==> config.mk <==
export PLATFORM = ihp-sg13g2
export DESIGN_NAME = alu_multicycle_flat
export DESIGN_NICKNAME = d
export VERILOG_FILES = /design/src/rtl/alu_multicycle_if.sv /design/src/rtl/alu_multicycle.sv /design/src/flat_wrapper.sv
export SDC_FILE = /design/constraint.sdc
export NUM_CORES = 1
export LEC_CHECK = 0
export ABC_CLOCK_PERIOD_IN_PS = 8270
export BUFFER_PORTS_ARGS = -buffer_cell sg13g2_buf_2
export CAP_MARGIN = 20
export CORE_MARGIN = 17
export CORE_UTILIZATION = 45
export CTS_BUF_LIST = sg13g2_buf_16
export DETAILED_ROUTE_END_ITERATION = 16
export PLACE_DENSITY = 0.61
export SLEW_MARGIN = 10
export SYNTH_ARGS = -nofsm -noshare
export SYNTH_HDL_FRONTEND = slang
export SYNTH_SLANG_ARGS = --single-unit
==> constraint.sdc <==
create_clock -name clk -period 8.27 [get_ports clk]
set_input_delay 1.654 -clock clk [delete_from_list [all_inputs] [get_ports clk]]
set_output_delay 1.654 -clock clk [all_outputs]
set_load 0.05 [all_outputs]
==> src/rtl/alu_multicycle_if.sv <==
// Request/response bundle for alu_multicycle: request handshake, operands,
// result handshake and status flags.
interface alu_multicycle_if #(
  parameter int N = 32
);
  logic         in_valid;
  logic         in_ready;
  logic [4:0]   op;
  logic [N-1:0] reg_source1;
  logic [N-1:0] reg_source2;
  logic [N-1:0] immg_source;
  logic         alusrc;
  logic         out_valid;
  logic         out_ready;
  logic [N-1:0] reg_destiny;
  logic         zero;
  logic         carry;
  logic         overflow;
  logic         illegal;
  logic         busy;

  modport master (
    output in_valid, op, reg_source1, reg_source2, immg_source, alusrc, out_ready,
    input  in_ready, out_valid, reg_destiny, zero, carry, overflow, illegal, busy
  );

  modport slave (
    input  in_valid, op, reg_source1, reg_source2, immg_source, alusrc, out_ready,
    output in_ready, out_valid, reg_destiny, zero, carry, overflow, illegal, busy
  );
endinterface

==> src/rtl/alu_multicycle.sv <==
// Multi-cycle ALU: single-cycle logic/arith ops, iterative shift-add multiply
// and restoring divide (one step per cycle), result held until consumed.
//
// state | meaning
// IDLE  | ready for a request
// CALC  | iterating MUL/MULHU/DIVU/REMU, one step per clock
// DONE  | result and flags presented, waiting for out_ready
module alu_multicycle #(
  parameter int N = 32
) (
  input logic          clk,
  input logic          rst_n,
  alu_multicycle_if.slave bus
);
  localparam int SHW = $clog2(N);
  localparam int CW  = SHW + 1;

  typedef enum logic [1:0] {IDLE, CALC, DONE} state_t;

  state_t         state, state_nxt;
  logic [N-1:0]   b_q, hi_q, lo_q, res_q;
  logic [1:0]     op_q;
  logic [CW-1:0]  cnt_q;
  logic           zero_q, carry_q, overflow_q, illegal_q;

  logic           accept, is_long;
  logic [N-1:0]   a_in, b_in;
  logic [SHW-1:0] sh;
  logic [N:0]     add_w;
  logic [N-1:0]   res_s;
  logic           c_s, v_s, il_s;

  logic [N:0]     mul_sum, div_sh, div_diff;
  logic           div_ge;
  logic [N-1:0]   hi_nxt, lo_nxt, res_l;

  assign accept  = bus.in_valid && bus.in_ready;
  assign is_long = (bus.op[4:2] == 3'b100);
  assign a_in    = bus.reg_source1;
  assign b_in    = bus.alusrc ? bus.reg_source2 : bus.immg_source;
  assign sh      = b_in[SHW-1:0];
  assign add_w   = {1'b0, a_in} + {1'b0, b_in};

  always_comb begin
    res_s = '0;
    c_s   = 1'b0;
    v_s   = 1'b0;
    il_s  = 1'b0;
    case (bus.op)
      5'b00000: begin
        res_s = add_w[N-1:0];
        c_s   = add_w[N];
        v_s   = (a_in[N-1] == b_in[N-1]) && (res_s[N-1] != a_in[N-1]);
      end
      5'b00001: begin
        res_s = a_in - b_in;
        c_s   = (a_in < b_in);
        v_s   = (a_in[N-1] != b_in[N-1]) && (res_s[N-1] != a_in[N-1]);
      end
      5'b00010: res_s = a_in & b_in;
      5'b00011: res_s = a_in | b_in;
      5'b00100: res_s = a_in ^ b_in;
      5'b00101: res_s = {{(N-1){1'b0}}, (a_in == b_in)};
      5'b00110: res_s = {{(N-1){1'b0}}, ($signed(a_in) < $signed(b_in))};
      5'b01000: res_s = {{(N-1){1'b0}}, (a_in < b_in)};
      5'b01001: res_s = a_in << sh;
      5'b01010: res_s = a_in >> sh;
      5'b01011: res_s = $signed(a_in) >>> sh;
      5'b10000, 5'b10001, 5'b10010, 5'b10011: res_s = '0;
      default:  il_s = 1'b1;
    endcase
  end

  // {hi,lo} is the product register for MUL and the {remainder,quotient} pair for DIV
  assign mul_sum  = {1'b0, hi_q} + (lo_q[0] ? {1'b0, b_q} : '0);
  assign div_sh   = {hi_q, lo_q[N-1]};
  assign div_ge   = (div_sh >= {1'b0, b_q});
  assign div_diff = div_sh - {1'b0, b_q};

  always_comb begin
    if (op_q[1]) begin
      hi_nxt = div_ge ? div_diff[N-1:0] : div_sh[N-1:0];
      lo_nxt = {lo_q[N-2:0], div_ge};
    end else begin
      hi_nxt = mul_sum[N:1];
      lo_nxt = {mul_sum[0], lo_q[N-1:1]};
    end
    res_l = op_q[0] ? hi_nxt : lo_nxt;
  end

  always_ff @(posedge clk or negedge rst_n) begin
    if (!rst_n) state <= IDLE;
    else        state <= state_nxt;
  end

  always_comb begin
    state_nxt = state;
    case (state)
      IDLE: if (accept) state_nxt = is_long ? CALC : DONE;
      CALC: if (cnt_q == CW'(1)) state_nxt = DONE;
      DONE: if (bus.out_ready) state_nxt = IDLE;
      default: state_nxt = IDLE;
    endcase
  end

  always_ff @(posedge clk or negedge rst_n) begin
    if (!rst_n) begin
      b_q        <= '0;
      hi_q       <= '0;
      lo_q       <= '0;
      op_q       <= '0;
      cnt_q      <= '0;
      res_q      <= '0;
      zero_q     <= 1'b0;
      carry_q    <= 1'b0;
      overflow_q <= 1'b0;
      illegal_q  <= 1'b0;
    end else if (accept) begin
      b_q   <= b_in;
      hi_q  <= '0;
      lo_q  <= a_in;
      op_q  <= bus.op[1:0];
      cnt_q <= is_long ? CW'(N) : '0;
      if (!is_long) begin
        res_q      <= res_s;
        zero_q     <= (res_s == '0) && !il_s;
        carry_q    <= c_s;
        overflow_q <= v_s;
        illegal_q  <= il_s;
      end
    end else if (state == CALC) begin
      hi_q  <= hi_nxt;
      lo_q  <= lo_nxt;
      cnt_q <= cnt_q - CW'(1);
      if (cnt_q == CW'(1)) begin
        res_q      <= res_l;
        zero_q     <= (res_l == '0);
        carry_q    <= 1'b0;
        overflow_q <= 1'b0;
        illegal_q  <= 1'b0;
      end
    end
  end

  assign bus.in_ready    = (state == IDLE);
  assign bus.out_valid   = (state == DONE);
  assign bus.busy        = (state != IDLE);
  assign bus.reg_destiny = res_q;
  assign bus.zero        = zero_q;
  assign bus.carry       = carry_q;
  assign bus.overflow    = overflow_q;
  assign bus.illegal     = illegal_q;
endmodule

==> src/flat_wrapper.sv <==
// flat-port wrapper written by rule: the top's interface ports become plain ports
module alu_multicycle_flat 
#(
  parameter int N = 32
)
  (clk, rst_n, bus_in_valid, bus_op, bus_reg_source1, bus_reg_source2, bus_immg_source, bus_alusrc, bus_out_ready, bus_in_ready, bus_out_valid, bus_reg_destiny, bus_zero, bus_carry, bus_overflow, bus_illegal, bus_busy);
  alu_multicycle_if #(.N(N)) bus_i ();
  input logic clk;
  input logic rst_n;
  input wire logic [$bits(bus_i.in_valid)-1:0] bus_in_valid;
  input wire logic [$bits(bus_i.op)-1:0] bus_op;
  input wire logic [$bits(bus_i.reg_source1)-1:0] bus_reg_source1;
  input wire logic [$bits(bus_i.reg_source2)-1:0] bus_reg_source2;
  input wire logic [$bits(bus_i.immg_source)-1:0] bus_immg_source;
  input wire logic [$bits(bus_i.alusrc)-1:0] bus_alusrc;
  input wire logic [$bits(bus_i.out_ready)-1:0] bus_out_ready;
  output wire logic [$bits(bus_i.in_ready)-1:0] bus_in_ready;
  output wire logic [$bits(bus_i.out_valid)-1:0] bus_out_valid;
  output wire logic [$bits(bus_i.reg_destiny)-1:0] bus_reg_destiny;
  output wire logic [$bits(bus_i.zero)-1:0] bus_zero;
  output wire logic [$bits(bus_i.carry)-1:0] bus_carry;
  output wire logic [$bits(bus_i.overflow)-1:0] bus_overflow;
  output wire logic [$bits(bus_i.illegal)-1:0] bus_illegal;
  output wire logic [$bits(bus_i.busy)-1:0] bus_busy;
  assign bus_i.in_valid = bus_in_valid;
  assign bus_i.op = bus_op;
  assign bus_i.reg_source1 = bus_reg_source1;
  assign bus_i.reg_source2 = bus_reg_source2;
  assign bus_i.immg_source = bus_immg_source;
  assign bus_i.alusrc = bus_alusrc;
  assign bus_i.out_ready = bus_out_ready;
  assign bus_in_ready = bus_i.in_ready;
  assign bus_out_valid = bus_i.out_valid;
  assign bus_reg_destiny = bus_i.reg_destiny;
  assign bus_zero = bus_i.zero;
  assign bus_carry = bus_i.carry;
  assign bus_overflow = bus_i.overflow;
  assign bus_illegal = bus_i.illegal;
  assign bus_busy = bus_i.busy;
  alu_multicycle #(.N(N)) u_core (.clk(clk), .rst_n(rst_n), .bus(bus_i));
endmodule
==> summary.txt, run 1 <==
Global route
  – Initial antenna violation count: 0
  – Largest net degree at the start of global routing: 17
  – Vias in the first global route: 26300
  – All-layer global routing usage: 14.5%
  – First-pass GRT wire length: 197000 microns
  – Total congestion overflow: 0

Power
  – Power Total: 5.44 mW
  – PwrDens: 123 nW/um^2
  – Static Leak: 3190 nW
  – Peak supply drop: 3320 uV

Layout
  – Fin util: 48.0%
  – Most common cell after layout, fill and taps aside: buf_1
  – Nets: 3790
  – Multi-input gate area: 30100 sq um
  – Antenna cell count: 0
  – Fill count: 5757
  – Ratio of cells with drive above 1 in the final layout: 6.03%
  – Syn-to-layout area delta: 5.09%
  – Post-Layout Cell Count: 3696
  – Most frequent cells in the layout: buf_1 (393), nand2_1 (357), o21ai_1 (355)
  – Register area: 6960 sq um

Place
  – Post-DP HPWL: 113000 microns
  – IO buf count: 144
  – RePlAce Congestion: 0.657
  – Post-Place Cells: 3633

Logic synthesis
  – Synth Instances: 3587
  – Distinct cells, synth: 40
  – Main synth FF type: dfrbpq_1
  – Synthesized Nets: 3693
  – Synth Area per Inst: 11.7 sq um
  – Register area share after synthesis: 16.5%
  – Seq cells post-synth: 142
  – YS warnings: 1
  – Post-Synthesis Cell Area: 42100 sq um

Clock network
  – Htree depth: 5
  – CTS Root Cell: buf_16
  – Num CTS Buffers: 49
  – Clock transition at path regs: 0.02 ns
  – Max clock buf depth: 3
  – Hold buffers post-CTS: 0
  – Total clock sinks: 142
  – Postcts setup bufs: 0
  – Post-CTS sizing: 0
  – TritonCTS clock tree: done
  – Worst skew pair latency: 0.30 ns

Die
  – Row Count: 80
  – Chip width: 340 microns
  – Core ar.: 92300 sq um
  – IO Pins: 145
  – Initial Util: 45.6%
  – # Taps: 0
  – DIE AREA: 116000 sq um
  – Die Ht: 340 microns

STA
  – Measured slew at the worst slew-check pin: 0.927 ns
  – Hold Fails Final Rpt: 0
  – Relative slew slack: 63.0%
  – Unrepaired setup endpoints after global routing: no
  – Setup TNS: 0 ns
  – Tcrit/Tclk final: 68.1%
  – Worst hold margin: 0.281 ns
  – Max Clk Rate: 177 MHz
  – Pins Over Slew Limit: 0
  – Max-fanout violation count: 1
  – Clock skew: 0.00992 ns
  – Final setup fails: 0
  – Min Tclk post-route: 5.64 ns

Hold path
  – Hold Crit Class: reg2reg

Critical path
  – CP Class: in2reg
  – CP endpoint kind: flip-flop
  – CP Data Arrival Time: 5.80 ns
  – Worst setup SP type: input port
  – Crit-path max FO: 8
  – WP data required: 8.44 ns

Route
  – Via/cell ratio: 7.68
  – Iteration count of the initial detailed-routing pass: 5
  – Routed via count: 28400
  – Antenna-violating nets left: 0
  – DR DRC count: 0
  – Drt total wl: 134000 microns
  – Drt wl/cell: 36.3 microns
  – Starting DRT DRC Count: 3054

Run status
  – Outcome: finished, violations left
  – Failing checks: fanout limit

Flow run
  – Max Cap Viol: 0
-- Yosys cell counts (31+ instances only) --
cell / number / area share (%)
dfrbpq_1: 142 / 17
and3_1: 32 / 0.96
and2_1: 81 / 1.7
buf_1: 334 / 5.8
buf_4: 35 / 1.2
mux4_1: 46 / 4.2
xnor2_1: 127 / 4.4
a22oi_1: 118 / 3.0
o21ai_1: 355 / 7.6
nand3_1: 137 / 2.9
nor4_1: 49 / 1.3
a221oi_1: 127 / 4.4
nor2b_1: 59 / 1.3
a21o_1: 88 / 2.7
buf_2: 106 / 2.3
xor2_1: 31 / 1.1
a21oi_1: 274 / 5.9
mux2_1: 169 / 7.3
or2_1: 48 / 1.0
nand2_1: 357 / 6.1
nand4_1: 63 / 1.6
nand2b_1: 80 / 1.7
nor3_1: 111 / 2.4
nor2_1: 344 / 5.9
inv_1: 141 / 1.8
-- worst max-delay path: stages --
cell      delay [ns]
buf_2           0.09
buf_1           0.17
buf_1           0.17
buf_1           0.18
buf_1           0.24
mux2_1          0.30
xnor2_1         0.27
and2_1          0.17
and2_1          0.09
a21o_1          0.12
a221oi_1        0.51
a221oi_1        0.42
nor3_2          0.23
nor3_1          0.11
nor4_2          0.23
nand4_1         0.18
nor4_2          0.19
nand4_1         0.13
nor4_1          0.16
nand3b_1        0.11
nand3_1         0.06
-- per-stage QoR --
stage          cell area, sq um  setup WS [ns]
6_report                  44300           2.63
2_1_floorplan             42100           4.01
5_1_grt                   44300           2.36
3_5_place_dp              42000           2.40
3_3_place_gp              42000           2.47
4_1_cts                   44300           2.72
-- worst paths after layout --
path	startpoint	to	slack, ns	cells past startpoint
setup / recovery	bus_alusrc	u_core.bus.zero	2.63	21
hold / removal	u_core.bus.reg_destiny[14]	u_core.bus.reg_destiny[14]	0.28	2
setup reg to reg	u_core.b_q[1]	u_core.bus.zero	3.81	18
hold reg to reg	u_core.bus.reg_destiny[14]	u_core.bus.reg_destiny[14]	0.28	2
max in group asynchronous	rst_n	u_core.bus.reg_destiny[5]	5.20	7
min in group asynchronous	rst_n	u_core.bus.reg_destiny[1]	1.61	1
-- cells by family (layout without fill, tap and decap cells) --
logic type / Yosys count / in the layout / share of synthesized area, %
flops: 142 / 142 / 16.5
simple gates: 1465 / 1465 / 30.5
mux: 218 / 218 / 11.6
compound gates: 970 / 970 / 23.9
xor+xnor: 158 / 158 / 5.44
buf+inv: 634 / 743 / 12.1
-- power breakdown --
part	switching [mW]	internal (mW)
combinational	1.81	0.977
clock	0.310	0.862
sequential	0.173	1.31
-- cell type report --
type | count | area share (%)
Sequential cell | 142 | 15.7
Multi-Input combinational cell | 2811 | 67.9
Clock buffer | 49 | 5.02
Inverter | 143 | 1.77
Clock inverter | 14 | 0.172
Timing Repair Buffer | 537 | 9.39
-- registers in the layout, summed over array words and instances, names as in the netlist --
signal / count
u_core.state: 2
u_core.bus.reg_destiny: 32
u_core.bus.zero: 1
u_core.cnt_q: 6
u_core.bus.carry: 1
u_core.bus.overflow: 1
u_core.b_q: 32
u_core.op_q: 2
u_core.lo_q: 32
u_core.bus.illegal: 1
u_core.hi_q: 32
-- routing by layer --
metal,track usage (%),wire length (microns)
Metal2,35.1,59000
Metal3,22.1,57700
Metal4,2.49,16800
Metal5,0.0499,504
Power figures use the tool's default switching activity.
==> run 2: changes to the inputs <==
Settings changed: ABC_AREA from default to 1, ABC_CLOCK_PERIOD_IN_PS 8270 to 5100, PLACE_DENSITY 0.61 to 0.64.
Clock period 8.27 ns to 5.1 ns, I/O delays scaled along.
==> run 2 against run 1 <==
The run still ends with fanout limit unresolved; highest routed layer unchanged; die area fell by 19%; clock power increased by 64%; total power up 56%; register-to-register slack worse by 2.9 ns; count of clock-buffer cells in the layout did not move; final cell count is 8.1% lower.
==> summary.txt, run 2 <==
Run status
  – Outcome: finished, violations left (unchanged)
  – Failing checks: fanout limit (unchanged)

Die
  – Chip width: 306 microns (was 340 microns)
  – Core ar.: 72800 sq um (was 92300 sq um)
  – DIE AREA: 93400 sq um (was 116000 sq um)
  – IO Pins: 145 (unchanged)
  – Row Count: 71 (was 80)
  – Die Ht: 306 microns (was 340 microns)
  – # Taps: 0 (unchanged)
  – Initial Util: 45.6% (about the same)

STA
  – Unrepaired setup endpoints after global routing: no (unchanged)
  – Clock skew: 0.0171 ns (was 0.00992 ns)
  – Measured slew at the worst slew-check pin: 0.539 ns (was 0.927 ns)
  – Max-fanout violation count: 1 (unchanged)
  – Min Tclk post-route: 4.53 ns
  – Tcrit/Tclk final: 88.8%
  – Hold Fails Final Rpt: 0 (unchanged)
  – Max Clk Rate: 221 MHz
  – Pins Over Slew Limit: 0 (unchanged)
  – Final setup fails: 0 (unchanged)
  – Worst hold margin: 0.290 ns (was 0.281 ns)
  – Relative slew slack: 78.5% (was 63.0%)
  – Setup TNS: 0 ns (unchanged)

Global route
  – Vias in the first global route: 21500 (was 26300)
  – Largest net degree at the start of global routing: 17 (unchanged)
  – All-layer global routing usage: 14.3% (was 14.5%)
  – Total congestion overflow: 0 (unchanged)
  – Initial antenna violation count: 0 (unchanged)
  – First-pass GRT wire length: 155000 microns (was 197000 microns)

Hold path
  – Hold path start: u_core.hi_q[20] (was u_core.bus.reg_destiny[14])
  – Hold Crit Class: reg2reg (unchanged)
  – Hold path depth: 2 (unchanged)

Critical path
  – CP Class: in2reg (unchanged)
  – Crit-path max FO: 8 (unchanged)
  – CP Data Arrival Time: 4.71 ns (was 5.80 ns)
  – Slowest stage delay, CP: 0.20 ns (was 0.51 ns)
  – FF-to-FF path depth: 49 (was 18)
  – Worst path slowest cell: nor2_1 (was a221oi_1)
  – Critical path's top delay family: simple AND/OR/NAND/NOR gates (unchanged)
  – WP buf/inv: 3 (was 5)
  – Critical R2R Launch: u_core.b_q[0] (was u_core.b_q[1])
  – CP Launch Point: bus_alusrc (unchanged)
  – Instance count on the critical path: 39 (was 21)
  – Worst setup SP type: input port (unchanged)
  – WP data required: 5.28 ns (was 8.44 ns)
  – CP endpoint kind: flip-flop (unchanged)

Layout
  – Nets: 3492 (was 3790)
  – Antenna cell count: 0 (unchanged)
  – Register area: 6960 sq um (unchanged)
  – Most frequent cells in the layout: nand2_1 (547), nor2_1 (432), inv_1 (390) (was buf_1 (393), nand2_1 (357), o21ai_1 (355))
  – Post-Layout Cell Count: 3398 (was 3696)
  – Multi-input gate area: 21500 sq um (was 30100 sq um)
  – Fin util: 49.5% (was 48.0%)
  – Ratio of cells with drive above 1 in the final layout: 10.7% (was 6.03%)
  – Most common cell after layout, fill and taps aside: nand2_1 (was buf_1)
  – Syn-to-layout area delta: 8.67% (was 5.09%)
  – Fill count: 4627 (was 5757)

Place
  – Post-Place Cells: 3335 (was 3633)
  – IO buf count: 144 (unchanged)
  – RePlAce Congestion: 0.643 (was 0.657)
  – Post-DP HPWL: 88300 microns (was 113000 microns)

Logic synthesis
  – Top-count cell post-synth: nand2_1 (unchanged)
  – Distinct cells, synth: 36 (was 40)
  – Register area share after synthesis: 21.0% (was 16.5%)
  – YS warnings: 1 (unchanged)
  – Post-synth top area cell: dfrbpq_1 (unchanged)
  – Seq cells post-synth: 142 (unchanged)
  – Synth Instances: 3170 (was 3587)
  – Top cells by area, synth: dfrbpq_1 (21%), nand2_1 (12%), nor2_1 (9.4%) (was dfrbpq_1 (17%), o21ai_1 (7.6%), mux2_1 (7.3%))
  – Synth cell count leaders: nand2_1 (547), nor2_1 (432), inv_1 (376) (was nand2_1 (357), o21ai_1 (355), nor2_1 (344))
  – Yosys top cell area share: 21.0% (was 16.5%)
  – Synthesized Nets: 3276 (was 3693)
  – Synth Area per Inst: 10.5 sq um (was 11.7 sq um)
  – Main synth FF type: dfrbpq_1 (unchanged)
  – Post-Synthesis Cell Area: 33200 sq um (was 42100 sq um)

Clock network
  – Postcts setup bufs: 0 (unchanged)
  – Post-CTS sizing: 0 (unchanged)
  – Hold buffers post-CTS: 0 (unchanged)
  – Max clock buf depth: 3 (unchanged)
  – Worst skew pair latency: 0.30 ns (about the same)
  – TritonCTS clock tree: done (unchanged)
  – Htree depth: 5 (unchanged)
  – Clock transition at path regs: 0.02 ns (about the same)
  – Num CTS Buffers: 49 (unchanged)
  – CTS Root Cell: buf_16 (unchanged)
  – Total clock sinks: 142 (unchanged)

Flow run
  – Max Cap Viol: 0 (unchanged)

Route
  – DR DRC count: 0 (unchanged)
  – Drt wl/cell: 30.9 microns (was 36.3 microns)
  – Starting DRT DRC Count: 2144 (was 3054)
  – Antenna-violating nets left: 0 (unchanged)
  – Routed via count: 23200 (was 28400)
  – Via/cell ratio: 6.82 (was 7.68)
  – Drt total wl: 105000 microns (was 134000 microns)
  – Iteration count of the initial detailed-routing pass: 5 (unchanged)

Power
  – Static Leak: 2450 nW (was 3190 nW)
  – PwrDens: 236 nW/um^2 (was 123 nW/um^2)
  – Peak supply drop: 6620 uV (was 3320 uV)
==> run 2: changes by cell type after synthesis, sizes merged, moves of 86 or more <==
cell / before / now
buf: 491 / 213
inv: 143 / 403
nor2: 350 / 456
nand3: 137 / 223
mux2: 172 / 23
xnor2: 127 / 27
nand2: 358 / 643
==> run 2: routing by layer <==
layer / up-vias / GRT usage (%) / routed length, microns
Metal2: 10600 / 34.1 / 46800
Metal4: 73 / 2.01 / 12400
Metal5: - / 0.183 / 711
Metal3: 1595 / 22.2 / 45100
Metal1: 10900 / - / -
==> run 2: final timing paths <==
kind | slack (ns) | to
min in group asynchronous | 1.01 | u_core.lo_q[1]
worst max register to register | 0.89 | u_core.bus.zero
worst min register to register | 0.29 | u_core.hi_q[20]
worst max-delay path | 0.57 | u_core.bus.zero
worst min-delay path | 0.29 | u_core.hi_q[20]
max in group asynchronous | 3.30 | u_core.bus.reg_destiny[21]
==> run 2: final cells by class <==
class | count | area share [%]
clock buffer | 49 | 6.16
clock inverter | 14 | 0.211
inverter | 403 | 6.32
multi-input combinational | 2411 | 59.6
sequential | 142 | 19.3
timing repair buffer | 379 | 8.43
==> run 2: metrics by stage <==
step | area [sq um] | power (mW) | worst slack (ns)
2_1_floorplan | 33200 | 5.52 | 1.24
3_3_place_gp | 33800 | 6.41 | 0.452
3_5_place_dp | 33800 | 6.49 | 0.393
4_1_cts | 36100 | 8.44 | 0.691
5_1_grt | 36100 | 9.03 | 0.287
6_report | 36100 | 8.52 | 0.571
==> run 2: worst min-delay path, cell delays in order (launching register included) <==
cell and delay [ns]:
dfrbpq_1 0.17, nand2_1 0.04, o21ai_1 0.04
==> run 2: cells by family (layout without fill, tap and decap cells) <==
kind of cell    count (synthesis)  after routing  share of synthesized area (%)
buf+inv                       617            845                           14.3
simple gates                 1570           1570                           38.8
compound gates                780            780                           23.1
flops                         142            142                           21.0
xor+xnor                       38             38                           1.66
mux                            23             23                           1.26
==> run 2: where the power goes <==
part	total, mW	internal, mW	switching, mW
clock	1.92	1.40	0.517
combinational	4.11	1.31	2.80
sequential	2.50	2.23	0.268
==> run 3: changes to the inputs <==
Settings changed: CELL_PAD_IN_SITES_DETAIL_PLACEMENT from default to 1, CELL_PAD_IN_SITES_GLOBAL_PLACEMENT from default to 2, CORE_UTILIZATION 45 to 33, PLACE_DENSITY 0.64 to 0.79.
==> run 3 against run 2 <==
The run still ends with fanout limit unresolved; routed wire length grew 13%; final cell count about the same; global-route usage fell by 2.0 points; fmax is 3.9% lower; via count fell by 2.4%; die area is 32% higher; largest power group unchanged; sequential power barely moved; sequential share of layout area about the same; setup slack got worse by 0.18 ns; critical endpoint unchanged; combinational power up 2%; register-to-register slack worse by 0.18 ns; worst hold slack improved by 0.0016 ns.
==> summary.txt, run 3 (same netlist as run 2, synthesis figures left out) <==
Route
  – DR DRC count: 0 (unchanged)
  – Starting DRT DRC Count: 1842 (was 2144)
  – Drt wl/cell: 34.8 microns (was 30.9 microns)
  – Iteration count of the initial detailed-routing pass: 5 (unchanged)
  – Routed via count: 22600 (was 23200)
  – Antenna-violating nets left: 0 (unchanged)
  – Via/cell ratio: 6.65 (was 6.82)
  – Drt total wl: 118000 microns (was 105000 microns)

Layout
  – Most common cell after layout, fill and taps aside: nand2_1 (unchanged)
  – Most frequent cells in the layout: nand2_1 (547), nor2_1 (432), inv_1 (390) (unchanged)
  – Fill count: 7917 (was 4627)
  – Ratio of cells with drive above 1 in the final layout: 10.9% (was 10.7%)
  – Nets: 3495 (was 3492)
  – Syn-to-layout area delta: 8.80% (was 8.67%)
  – Antenna cell count: 0 (unchanged)

Clock network
  – Hold buffers post-CTS: 0 (unchanged)
  – Clock transition at path regs: 0.02 ns (about the same)
  – Postcts setup bufs: 0 (unchanged)
  – CTS Root Cell: buf_16 (unchanged)
  – Worst skew pair latency: 0.30 ns (about the same)
  – Htree depth: 5 (unchanged)
  – Total clock sinks: 142 (unchanged)
  – Max clock buf depth: 3 (unchanged)
  – TritonCTS clock tree: done (unchanged)
  – Post-CTS sizing: 0 (unchanged)
  – Num CTS Buffers: 49 (unchanged)

Place
  – IO buf count: 144 (unchanged)
  – Post-DP HPWL: 102000 microns (was 88300 microns)
  – RePlAce Congestion: 0.611 (was 0.643)

Run status
  – Outcome: finished, violations left (unchanged)
  – Failing checks: fanout limit (unchanged)

Global route
  – Busiest grt layer: Metal2 (unchanged)
  – All-layer global routing usage: 12.3% (was 14.3%)
  – Metal2 Use GR: 28.7% (was 34.1%)
  – Initial antenna violation count: 0 (unchanged)
  – GRT Metal4 Usage: 0.564% (was 2.01%)
  – Metal3 global-route usage: 20.5% (was 22.2%)
  – Largest net degree at the start of global routing: 17 (unchanged)
  – Total congestion overflow: 0 (unchanged)
  – First-pass GRT wire length: 173000 microns (was 155000 microns)
  – Vias in the first global route: 22800 (was 21500)

Critical path
  – Slowest stage delay, CP: 0.25 ns (was 0.20 ns)
  – Worst path slowest cell: nand4_1 (was nor2_1)
  – R2r endpoint: u_core.bus.zero (unchanged)
  – Worst setup SP type: input port (unchanged)
  – FF-to-FF path depth: 48 (was 49)
  – WP data required: 5.28 ns (about the same)
  – Worst R2R Setup Slack: 0.71 ns (was 0.89 ns)
  – Crit-path max FO: 8 (unchanged)
  – CP Class: in2reg (unchanged)
  – Critical R2R Launch: u_core.b_q[0] (unchanged)
  – CP endpoint kind: flip-flop (unchanged)
  – CP Data Arrival Time: 4.89 ns (was 4.71 ns)
  – Worst setup path endpoint: u_core.bus.zero (unchanged)
  – CP Launch Point: bus_alusrc (unchanged)

Power
  – Peak supply drop: 8270 uV (was 6620 uV)
  – Net Sw Frac: 42.7% (was 42.1%)
  – Clock network power share: 22.2% (was 22.5%)
  – Sequential power share: 29.0% (was 29.3%)
  – Cell Int Power: 4.94 mW (was 4.93 mW)
  – PwrDens: 239 nW/um^2 (was 236 nW/um^2)
  – Net Sw Power: 3.68 mW (was 3.58 mW)
  – Static Leak: 3750 nW (was 2450 nW)
  – Gate power share: 48.7% (was 48.2%)

STA
  – Clock skew: 0.0153 ns (was 0.0171 ns)
  – Final setup fails: 0 (unchanged)
  – Hold Fails Final Rpt: 0 (unchanged)
  – Relative slew slack: 81.2% (was 78.5%)
  – Tcrit/Tclk final: 92.4% (was 88.8%)
  – Max Clk Rate: 212 MHz (was 221 MHz)
  – Unrepaired setup endpoints after global routing: no (unchanged)
  – Min Tclk post-route: 4.71 ns (was 4.53 ns)
  – Max-fanout violation count: 1 (unchanged)
  – Worst hold margin: 0.292 ns (was 0.290 ns)
  – Setup TNS: 0 ns (unchanged)
  – Pins Over Slew Limit: 0 (unchanged)
  – Measured slew at the worst slew-check pin: 0.471 ns (was 0.539 ns)

Die
  – DIE AREA: 123000 sq um (was 93400 sq um)
  – Chip width: 351 microns (was 306 microns)
  – Die Ht: 351 microns (was 306 microns)
  – Initial Util: 33.4% (was 45.6%)
  – IO Pins: 145 (unchanged)
  – Row Count: 83 (was 71)
  – Core ar.: 99400 sq um (was 72800 sq um)
  – # Taps: 0 (unchanged)

Flow run
  – Max Cap Viol: 0 (unchanged)

Hold path
  – Hold Crit Class: reg2reg (unchanged)
## run 3: how the worst min path moves through the flow
stage,startpoint,slack [ns],endpoint,depth (start not counted)
after global placement,u_core.hi_q[20],0.28,u_core.hi_q[20],2
final,u_core.bus.illegal,0.29,u_core.bus.illegal,2
after CTS,u_core.cnt_q[1],0.30,u_core.cnt_q[1],2
after detailed placement,u_core.cnt_q[1],0.29,u_core.cnt_q[1],2
after global routing,u_core.hi_q[23],0.31,u_core.hi_q[23],2
after floorplan,u_core.hi_q[23],0.27,u_core.hi_q[23],2
## run 3: metrics by stage
stage	utilization (%)	worst slack (ns)	cells	cell area, sq um	power (mW)
final	36.3	0.388	3401	36100	8.62
after global routing	36.3	0.0350	3401	36100	9.18
after CTS	36.3	0.396	3401	36100	8.59
after detailed placement	34.0	0.0758	3338	33800	6.64
after global placement	34.0	0.247	3338	33800	6.51
after floorplan	-	1.24	3170	33200	5.52
## run 3: per-layer routing
layer / vias to the layer above / wire [microns]
Metal1: 10900 / -
Metal4: 22 / 6860
Metal3: 857 / 55300
Metal5: - / 365
Metal2: 10800 / 55900
## run 3: final cells by class
type                            count  area [sq um]  share of cell area (%)
Sequential cell                   142          6960                    19.3
Clock inverter                     14          76.2                   0.211
Timing Repair Buffer              382          3080                    8.53
Inverter                          403          2280                    6.31
Multi-Input combinational cell   2411         21500                    59.5
Clock buffer                       49          2220                    6.16
## run 3: power by group through the flow
| stage | sequential [mW] | clock (mW) | combinational (mW) |
|---|---|---|---|
| after CTS | 2.51 | 1.92 | 4.16 |
| after global placement | 2.50 | 0 | 4.01 |
| final | 2.50 | 1.92 | 4.20 |
| after floorplan | 2.57 | 0 | 2.96 |
| after detailed placement | 2.51 | 0 | 4.13 |
| after global routing | 2.55 | 1.98 | 4.65 |
## run 3: critical path, delay by kind of cell
| kind | cells | cell delay [ns] |
|---|---|---|
| mux | 1 | 0.16 |
| compound gates | 3 | 0.38 |
| simple gates | 22 | 2.60 |
| buf+inv | 4 | 0.73 |
